--- src/rtl/rf_pkg.sv ---
// Shared register-file constants used by the write-port arbiter and its neighbours.
package rf_pkg;

    localparam int RF_ADDR_W = 5;
    localparam int RF_DATA_W = 32;
    localparam int RF_DEPTH  = 32;
    localparam int ZERO_REG  = 0;

    localparam int SRC_ALU  = 0;
    localparam int SRC_LOAD = 1;
    localparam int SRC_CSR  = 2;

endpackage

--- src/rtl/rr_pick.sv ---
// Rotate-priority encoder: first set bit of valid at or after ptr, wrapping mod N.
module rr_pick #(
    parameter int N     = 3,
    parameter int PTR_W = (N > 1) ? $clog2(N) : 1
) (
    input  logic [N-1:0]     valid,
    input  logic [PTR_W-1:0] ptr,
    output logic [N-1:0]     grant,
    output logic [PTR_W-1:0] idx,
    output logic             any
);

    always_comb begin
        int j;
        grant = '0;
        idx   = '0;
        any   = 1'b0;
        j     = 0;
        // ptr is always < N, so the modulo keeps the scan inside the vector.
        for (int k = 0; k < N; k++) begin
            j = (int'(ptr) + k) % N;
            if (!any && valid[j]) begin
                grant[j] = 1'b1;
                idx      = PTR_W'(j);
                any      = 1'b1;
            end
        end
    end

endmodule

--- src/rtl/rf_wp_arbiter.sv ---
// Round-robin arbiter sharing the register-file write port between writeback
// sources; registers the winner onto WE/WA/WD and publishes a pending-write mask.
module rf_wp_arbiter
    import rf_pkg::*;
#(
    parameter int N_SRC  = 3,
    parameter int DATA_W = RF_DATA_W,
    parameter int ADDR_W = RF_ADDR_W
) (
    input  logic                      clk,
    input  logic                      rst,
    input  logic                      hold,
    input  logic [N_SRC-1:0]          req_valid,
    input  logic [N_SRC*ADDR_W-1:0]   req_addr,
    input  logic [N_SRC*DATA_W-1:0]   req_data,
    output logic [N_SRC-1:0]          req_ready,
    output logic                      WE,
    output logic [ADDR_W-1:0]         WA,
    output logic [DATA_W-1:0]         WD,
    output logic [(2**ADDR_W)-1:0]    pend
);

    localparam int PTR_W = (N_SRC > 1) ? $clog2(N_SRC) : 1;
    localparam int DEPTH = 2**ADDR_W;

    // Handshake: a source presents valid/addr/data and holds them stable; the
    // write transfers in the cycle where valid && ready, ready is one-hot or zero.
    logic [PTR_W-1:0]  ptr;
    logic [N_SRC-1:0]  elig;
    logic [PTR_W-1:0]  gidx;
    logic              gany;
    logic [ADDR_W-1:0] g_addr;
    logic [DATA_W-1:0] g_data;
    logic [PTR_W-1:0]  ptr_next;

    assign elig = hold ? '0 : req_valid;

    rr_pick #(
        .N     (N_SRC),
        .PTR_W (PTR_W)
    ) u_pick (
        .valid (elig),
        .ptr   (ptr),
        .grant (req_ready),
        .idx   (gidx),
        .any   (gany)
    );

    assign g_addr   = req_addr[int'(gidx)*ADDR_W +: ADDR_W];
    assign g_data   = req_data[int'(gidx)*DATA_W +: DATA_W];
    assign ptr_next = (gidx == PTR_W'(N_SRC - 1)) ? '0 : gidx + PTR_W'(1);

    // x0 writes are consumed like any other grant but never raise WE.
    always_ff @(posedge clk or posedge rst) begin
        if (rst) begin
            ptr <= '0;
            WE  <= 1'b0;
            WA  <= '0;
            WD  <= '0;
        end else if (gany) begin
            ptr <= ptr_next;
            WA  <= g_addr;
            WD  <= g_data;
            WE  <= (g_addr != ADDR_W'(ZERO_REG));
        end else begin
            WE  <= 1'b0;
        end
    end

    always_comb begin
        pend = '0;
        for (int r = 1; r < DEPTH; r++) begin
            if (WE && (WA == ADDR_W'(r))) begin
                pend[r] = 1'b1;
            end
            for (int i = 0; i < N_SRC; i++) begin
                if (req_valid[i] && (req_addr[i*ADDR_W +: ADDR_W] == ADDR_W'(r))) begin
                    pend[r] = 1'b1;
                end
            end
        end
    end

endmodule

--- config.mk ---
export PLATFORM = ihp-sg13g2
export DESIGN_NAME = rf_wp_arbiter
export DESIGN_NICKNAME = d
export VERILOG_FILES = /design/src/rtl/rf_pkg.sv /design/src/rtl/rr_pick.sv /design/src/rtl/rf_wp_arbiter.sv
export SDC_FILE = /design/constraint.sdc
export NUM_CORES = 1
export LEC_CHECK = 0
export BUFFER_PORTS_ARGS = -buffer_cell sg13g2_buf_1
export CORE_ASPECT_RATIO = 0.6
export CORE_UTILIZATION = 44
export CTS_BUF_LIST = sg13g2_buf_4
export CTS_CLUSTER_DIAMETER = 80
export DETAILED_ROUTE_END_ITERATION = 7
export HOLD_SLACK_MARGIN = 0.02
export PLACE_DENSITY = 0.77
export SLEW_MARGIN = 20
export SYNTH_ARGS = -nofsm -noshare
export SYNTH_HDL_FRONTEND = slang
export SYNTH_SLANG_ARGS = --single-unit
--- constraint.sdc ---
create_clock -name clk -period 1.2 [get_ports clk]
set_input_delay 0.06 -clock clk [delete_from_list [all_inputs] [get_ports clk]]
set_output_delay 0.06 -clock clk [all_outputs]
set_load 0.01 [all_outputs]
[After elaboration in Yosys (flattened, before gate mapping)]
Cells that the tools add are included.
W data, S select, Z words.
Cells by class
  equal/unequal tests: 125
  muxes and demuxes: 151
  $lt $le $gt $ge: 6
  shift-type cells: 2
  bitwise gates (word level): 2
  divide/modulo/power cells: 3
  $mul: 1
  reductions and logical operators: 132
  add/subtract/negate cells: 3
Operator list (count)
  $eq A5 B5 Y1 const B: 64
  $eq A5 B4 Y1 const B: 32
  $mux W1: 137
  $logic_and A1 B1 Y1: 129
  $ge A32 B1 Y1 const B: 3
  $lt A32 B4 Y1 const B: 3
  $shiftx A96 B8 Y32: 1
  $eq A5 B3 Y1 const B: 16
  $mod A32 B3 Y32 const B: 2
  $eq A5 B2 Y1 const B: 8
  $mod A3 B3 Y32 const B: 1
  $eq A5 B1 Y1 const B: 4
  $shiftx A15 B6 Y5: 1
  $mux W3: 4
  $mux W2: 4
  $bmux W1 S2: 3
  $demux W1 S2: 3
  $or A3 B3 Y3: 2
  $mul A2 B3 Y5 const B: 1
  $reduce_bool A5 Y1: 1
  $add A2 B1 Y3 const B: 1
  $add A2 B2 Y3 const B: 1
  $add A2 B1 Y2 const B: 1
  $eq A2 B2 Y1 const B: 1
  $logic_not A1 Y1: 2
Word-level totals
  output and inout bits: 73
  input port bits: 117
  bits in latches: 0
  memories: 0
  bits in registers: 40
  bits in read-only memories: 0
  memory bits (writable): 0

[Longest topological paths before layout]
Gate-level depths: netlist (run 1).
  depth after elaboration: 15
  depth in mapped cells: 9
  depth with buffers taken out: 6

[By module]
A second synthesis (run 1) with hierarchy kept.
Unflattened totals
  cell total of the unflattened synthesis: 412
  area, all modules: 5731.6 um2
Modules (own cells, without submodules)
  rf_wp_arbiter: times used 1, area each 5582.8 um2, cells each 397
  rr_pick: times used 1, area each 148.8 um2, cells each 15

[Least setup slack after synthesis (run 1)]
Ideal clock, no wire load.
  path kind: reg-to-reg
  from: register ptr[1]
  to: register WE
  clock period less this slack: 1143 ps
  path buffers: 1
  data required time: 1073 ps
  setup slack: 57 ps
  cell stages (with the launch flop): 8
  library setup time: 127 ps
  arrival time: 1015 ps
  path through: dfrbpq_1 a21o_1 a221oi_1 buf_4 mux2_1 mux2_1 a221oi_1 a21oi_1
Between the ends
  longest elaborated chain between the ends: 15
RTL lines
  start: declaration: line rf_wp_arbiter.sv:28  | logic [PTR_W-1:0] ptr;
  start signal: assignment: line rf_wp_arbiter.sv:61  | ptr <= ptr_next;
  parallel branches: the longest is 14 deep, another holds $mod A32 B3 Y32
  $mux W1 (*): line rf_wp_arbiter.sv:60  | end else if (gany) begin
  end signal: assignment: line rf_wp_arbiter.sv:64  | WE <= (g_addr != ADDR_W'(ZERO_REG));
  end: declaration: line rf_wp_arbiter.sv:17  | output logic WE,
Mark *: on every way between the ends. The select of a mux whose other input is x is not followed.
A chain may end at the register's enable or synchronous reset.

[Worst setup path after layout (run 1)]
Same ends and word-level chain as after synthesis.

==> summary.md, run 1 <==
| Metric | Value |
|---|---|
| Largest family of logic cells by synthesized area | compound AO/OA/AOI/OAI gates |
| Fmax | 0.743 GHz |
| Mapped Cells | 472 |
| Power, Total | 3.82 mW |
| Design Area, Final | 0.00804 mm² |
| Gate power share | 0.293 |
| Avg Cell Area, Syn | 12.5 µm² |
| Max Slew Vio Count | 0 |
| Final setup fails | 40 |
| Initial drt markers | 276 |
| Hold slack | 0.0610 ns |
| Final net count | 819 |
| Clock period minus worst slack | 1.35 ns |
| Yosys cell types | 23 |
| Switch Pwr | 0.995 mW |
| CTS tree | done |
| Vias in the first global route | 4,159 |
| Clock power share | 0.151 |
| Clk Latency, worst-skew pair | 0.22 ns |
| Boundary Pins | 190 |
| Most frequent cells in the layout | buf_1, a22oi_1, nand2_1 |
| Crit path kind | flop to flop |
| Core area | 0.0129 mm² |
| Antenna violations before repair | 0 |
| XOR/XNOR Fraction of Synth Area | 0 |
| Share of layout cells above drive strength 1 | 0.0957 |
| IO Port Bufs | 188 |
| Clk_skew | 0.00769 ns |
| Flop pwr share | 0.556 |
| Maximum buffer depth of the clock tree | 2 |
| Total grt overflow | 0 |
| Crit path max fanout | 6 |
| First-pass GRT wire length | 28.3 mm |
| Sw frac | 0.260 |
| Total Neg Setup Slack | -2.65 ns |
| Vias post-DR | 4,318 |
| Synth warn | 1 |
| Critical Path RT | 1.30 ns |
| Area grow syn2layout | 36.4% |
| Critical Path End Type | flop |
| CTS buffer count | 9 |
| Setup slack after placement | -0.153 ns |
| Mapped cell area | 0.00589 mm² |
| Per-cell routed wire length | 27.4 µm |
| Antenna Nets Post-Route | 0 |
| Clock sink count | 40 |
| Tcrit/Tclk final | 1.12 |
| Die Area | 0.0230 mm² |
| Placement Rows | 23 |
| Final core occ | 0.621 |
| Outcome | complete, but fails checks |
| Hpwl dp | 15.9 mm |
| Dpl cells | 683 |
| Die Ht | 125 µm |
| Gr usage total | 0.106 |
| RSZ-0062 raised after global routing | true |
| Syn_nets | 589 |
| Clk pin slew, worst setup/hold paths | 0.05 ns |
| PwrDens | 475 mW/mm² |
| Peak VDD IR | 5.22 mV |
| CP arrival | 1.44 ns |
| Clock Tree Root | buf_4 |
| N_diodes | 0 |
| Multiplexer share of the synthesized area | 0.0277 |
| Number of max-cap violations | 0 |
| Cts hold-fix bufs | 0 |
| Detailed Route WL | 19.2 mm |
| Slew at the pin closest to its max-slew limit | 0.441 ns |
| CP Launch Type | flop |
| Num tapcells | 0 |
| Compound-cell area share of the yosys netlist | 0.296 |
| Max-fanout violation count | 0 |
| Final Hold Vio Count | 0 |
| Layout Cells excl Fill | 700 |
| H-tree levels | 3 |
| Register bit count reported by yosys | 40 |
| Leak | 355 nW |
| Largest net degree at the start of global routing | 9 |
| Failing checks | negative setup slack |
| HP Class | input port to flop |
| Die X | 184 µm |
| Vias per Instance | 6.17 |
| Cell Int Power | 2.83 mW |
| Setup ws final | -0.146 ns |
| Simple-Gate Fraction of Synth Area | 0.194 |
| Seq/Total Area, Yosys | 0.333 |
| Placed Instance Area | 0.00734 mm² |
| Flop-to-flop setup slack | -0.15 ns |
| DRC Markers | 0 |
| Most common cell after layout, fill and taps aside | buf_1 |
| Relative max-transition margin | 0.824 |
| Initial Utilization | 0.455 |
| Pre-Repair DR Iteration Count | 4 |
| Routability cong. | 0.607 |
==> worst paths after layout <==
check                        startpoint      to  cells past startpoint
max reg2reg                      ptr[1]      WE                      9
max                              ptr[1]      WE                      9
min                        req_data[13]  WD[13]                      3
max in group asynchronous           rst   WA[0]                      4
min reg2reg                      WD[18]  WD[18]                      2
min in group asynchronous           rst  WD[21]                      2
==> metal layers <==
layer / up-vias / wire length [µm] / global-route usage / part of all wire
Metal4: 22 / 1220 / 0.00451 / 0.064
Metal2: 1936 / 9500 / 0.255 / 0.50
Metal1: 2108 / - / - / -
Metal5: - / 219 / 0.00340 / 0.011
Metal3: 252 / 8240 / 0.172 / 0.43
==> kinds of logic after synthesis <==
family / Yosys count
simple gates: 147
buf+inv: 105
mux: 9
compound gates: 170
other cells: 1
flops: 40
==> cells in the mapped netlist <==
cell / instances / area, µm²
inv_1: 70 / 381
a221oi_1: 2 / 29.0
nor2b_1: 6 / 54.4
buf_8: 4 / 94.3
buf_16: 4 / 181
buf_2: 3 / 27.2
a22oi_1: 96 / 1040
nor2_1: 31 / 225
or2_1: 2 / 18.1
dfrbpq_1: 40 / 1960
buf_1: 22 / 160
nand2_1: 81 / 588
a21o_1: 4 / 50.8
buf_4: 2 / 29.0
or3_1: 3 / 38.1
and2_1: 4 / 36.3
a21oi_2: 1 / 14.5
nor3_1: 9 / 81.6
tielo: 1 / 7.26
mux2_1: 9 / 163
o21ai_1: 65 / 590
a21oi_1: 2 / 18.1
nand2b_1: 11 / 99.8
==> timing repair <==
action | in CTS | in global routing
pin swaps | 11 | 13
setup buffers | 7 | 5
resized for setup | 35 | 31
endpoints found under the setup margin | 35 | 59
==> power by group through the flow <==
stage	clock network, mW	logic [mW]	registers [mW]
after floorplan	0	0.525	2.16
after global placement	0	0.923	2.13
after detailed placement	0	0.952	2.14
after CTS	0.587	1.04	2.12
after global routing	0.639	1.21	2.14
final	0.577	1.12	2.13
==> critical path, stage by stage (launching register included) <==
cell and delay [ns]:
dfrbpq_1 0.18, a21o_1 0.11, a221oi_1 0.16, buf_2 0.14, buf_8 0.09, buf_8 0.07, buf_2 0.07, a22oi_1 0.12
a221oi_1 0.19, a21oi_1 0.10
==> final cells by class <==
cell class,instances,area [µm²]
Multi-Input combinational cell,326,3110
Timing Repair Buffer,254,2450
Sequential cell,40,1960
Clock buffer,9,131
Fill cell,731,4900
Inverter,70,381
Tie cell,1,7.26
==> registers in the layout, indices dropped and copies added (netlist names) <==
register / cells
WD: 32
WA: 5
ptr: 2
WE: 1
Note: power is estimated with default switching activity, not from simulation.
==> run 2, diff against run 1 <==
CELL_PAD_IN_SITES_DETAIL_PLACEMENT = 1   (was unset)
CELL_PAD_IN_SITES_GLOBAL_PLACEMENT = 2   (was unset)
CORE_UTILIZATION = 24   (was 44)
PLACE_DENSITY = 0.76   (was 0.77)
RECOVER_POWER = 25   (was unset)
==> run 2 against run 1 <==
  * The flow still finishes with violations (negative setup slack)
  * Die area increased by 61%
  * Count of clock-buffer cells in the layout unchanged
  * Clock power about the same
  * Maximum frequency rose by 8.0%
  * Flip-flop and latch count unchanged
  * Critical path type unchanged
==> summary.md, run 2 (synthesis gave the netlist of run 1 again) <==
| Metric | Value |
|---|---|
| Flop pwr share | 0.554 (was 0.556) |
| Layout Cells excl Fill | 715 (was 700) |
| Total Neg Setup Slack | -0.133 ns (was -2.65 ns) |
| Slowest stage delay, CP | 0.20 ns (was 0.19 ns) |
| WL Metal2 | 11.0 mm (was 9.50 mm) |
| Most common cell after layout, fill and taps aside | buf_1 (unchanged) |
| Initial Utilization | 0.249 (was 0.455) |
| Total grt overflow | 0 (unchanged) |
| Leak | 945 nW (was 355 nW) |
| Metal3 Routed Length | 11.3 mm (was 8.24 mm) |
| Per-cell routed wire length | 32.2 µm (was 27.4 µm) |
| Final setup fails | 4 (was 40) |
| Final Hold Vio Count | 0 (unchanged) |
| Vias post-DR | 4,288 (was 4,318) |
| Boundary Pins | 190 (unchanged) |
| Clock sink count | 40 (unchanged) |
| Share of layout cells above drive strength 1 | 0.0951 (was 0.0957) |
| Setup slack after placement | -0.0720 ns (was -0.153 ns) |
| Hpwl dp | 19.7 mm (was 15.9 mm) |
| Top Registers | WD (32), WA (5), ptr (2) (unchanged) |
| Crit path buffers/inverters | 1 (was 4) |
| Clk pin slew, worst setup/hold paths | 0.04 ns (was 0.05 ns) |
| Fill cell count | 1,842 (was 731) |
| Hold slack | 0.0616 ns (was 0.0610 ns) |
| Max Slew Vio Count | 0 (unchanged) |
| Placement Rows | 31 (was 23) |
| Area grow syn2layout | 35.8% (was 36.4%) |
| IO Port Bufs | 188 (unchanged) |
| CTS tree | done (unchanged) |
| H-tree levels | 3 (unchanged) |
| Cts hold-fix bufs | 0 (unchanged) |
| Cell Int Power | 2.81 mW (was 2.83 mW) |
| Antenna Nets Post-Route | 0 (unchanged) |
| First-pass GRT wire length | 34.5 mm (was 28.3 mm) |
| Worst path cell trace | a21o_1 > a221oi_1 > buf_2 > mux2_1 > mux2_1 > a221oi_1 > a21oi_1 (was a21o_1 > a221oi_1 > buf_2 > buf_8 > buf_8 > buf_2 > a22oi_1 > a221oi_1 > a21oi_1) |
| Slew at the pin closest to its max-slew limit | 0.405 ns (was 0.441 ns) |
| Wire length on Metal4 | 595 µm (was 1.22 mm) |
| Largest net degree at the start of global routing | 9 (unchanged) |
| Worst path top cell family by delay | compound AO/OA/AOI/OAI gates (unchanged) |
| Setup ws final | -0.0467 ns (was -0.146 ns) |
| Clock power share | 0.151 (about the same) |
| Most frequent cells in the layout | buf_1, a22oi_1, nand2_1 (unchanged) |
| Gate power share | 0.295 (was 0.293) |
| Num tapcells | 0 (unchanged) |
| Clock period minus worst slack | 1.25 ns (was 1.35 ns) |
| Clock Tree Root | buf_4 (unchanged) |
| Initial drt markers | 197 (was 276) |
| CP max-delay cell | dfrbpq_2 (was a221oi_1) |
| Number of max-cap violations | 0 (unchanged) |
| Vias in the first global route | 4,662 (was 4,159) |
| Outcome | complete, but fails checks (unchanged) |
| CTS buffer count | 9 (unchanged) |
| CP arrival | 1.35 ns (was 1.44 ns) |
| Gr usage total | 0.0818 (was 0.106) |
| Maximum buffer depth of the clock tree | 2 (unchanged) |
| Crit path max fanout | 6 (unchanged) |
| Failing checks | negative setup slack (unchanged) |
| Critical Path RT | 1.30 ns (about the same) |
| Core area | 0.0236 mm² (was 0.0129 mm²) |
| HP Class | input port to flop (unchanged) |
| Die Ht | 156 µm (was 125 µm) |
| Largest Register | WD (unchanged) |
| Tcrit/Tclk final | 1.04 (was 1.12) |
| CP Launch Type | flop (unchanged) |
| Die X | 237 µm (was 184 µm) |
| Detailed Route WL | 23.0 mm (was 19.2 mm) |
| RSZ-0062 raised after global routing | true (unchanged) |
| Dpl cells | 691 (was 683) |
| PwrDens | 481 mW/mm² (was 475 mW/mm²) |
| Max-fanout violation count | 0 (unchanged) |
| Peak VDD IR | 6.48 mV (was 5.22 mV) |
| Relative max-transition margin | 0.839 (was 0.824) |
| Vias per Instance | 6.00 (was 6.17) |
| Fmax | 0.802 GHz (was 0.743 GHz) |
| Final net count | 834 (was 819) |
| Die Area | 0.0371 mm² (was 0.0230 mm²) |
| Sw frac | 0.270 (was 0.260) |
| Crit path kind | flop to flop (unchanged) |
| Antenna violations before repair | 0 (unchanged) |
| Clk_skew | 0.00398 ns (was 0.00769 ns) |
| N_diodes | 0 (unchanged) |
| DRC Markers | 0 (unchanged) |
| Switch Pwr | 1.04 mW (was 0.995 mW) |
| Pre-Repair DR Iteration Count | 4 (unchanged) |
| Clk Latency, worst-skew pair | 0.23 ns (was 0.22 ns) |
| Power, Total | 3.85 mW (was 3.82 mW) |
| Max reg flops | 32 (unchanged) |
| Critical Path End Type | flop (unchanged) |
| Routability cong. | 0.591 (was 0.607) |
[run 2: cell count changes in the layout (fill, tap and decap cells not counted), moves of 2 or more]
cell / before / now
buf_1: 210 / 230
buf_2: 16 / 18
buf_4: 10 / 13
buf_8: 21 / 12
dfrbpq_1: 39 / 36
dfrbpq_2: 1 / 4
[run 2: per-layer routing]
metal | up-vias | global-route usage | share of wire
Metal1 | 2138 | - | -
Metal2 | 2018 | 0.183 | 0.48
Metal3 | 123 | 0.146 | 0.49
Metal4 | 9 | 0.000713 | 0.026
Metal5 | - | 0.000567 | 0.0047
[run 2: area by class of cell]
class                   instances  area (µm²)  area share
repair buffers                269        2400       0.300
inverters                      70         381      0.0476
flip-flops and latches         40        1970       0.246
clock buffers                   9         131      0.0163
tie cells                       1        7.26    0.000907
multi-input cells             326        3110       0.389
[run 2: metrics by stage]
| stage | utilization | area (µm²) |
|---|---|---|
| floorplan | - | 5890 |
| global placement | 0.313 | 7400 |
| detailed placement | 0.313 | 7400 |
| CTS | 0.332 | 7830 |
| global route | 0.339 | 8000 |
| finish | 0.339 | 8000 |
[run 2: what timing repair did]
action                                 CTS  global route
endpoints found under the hold margin    0             0
setup endpoints to repair               45            72
resized for setup                       32            23
pin swaps                                5            16
setup buffers                            6            10
[run 2: power groups by stage]
stage	Clock, mW	Sequential, mW	Combinational [mW]
6_report	0.580	2.13	1.14
5_1_grt	0.656	2.15	1.26
4_1_cts	0.615	2.13	1.10
3_5_place_dp	0	2.15	1.01
3_3_place_gp	0	2.13	0.988
2_1_floorplan	0	2.16	0.525
[run 2: final timing paths]
| kind | start | depth (start not counted) | slack, ns | endpoint |
|---|---|---|---|---|
| max | ptr[1] | 7 | -0.05 | WE |
| min | req_data[14] | 3 | 0.06 | WD[14] |
| max reg2reg | ptr[1] | 7 | -0.05 | WE |
| min reg2reg | WD[29] | 2 | 0.29 | WD[29] |
| max in group asynchronous | rst | 3 | 0.70 | WA[3] |
| min in group asynchronous | rst | 2 | 0.20 | WD[24] |
[run 2: worst min-delay path, stage by stage]
cell and delay, ns:
buf_1 0.05, o21ai_1 0.09, o21ai_1 0.05
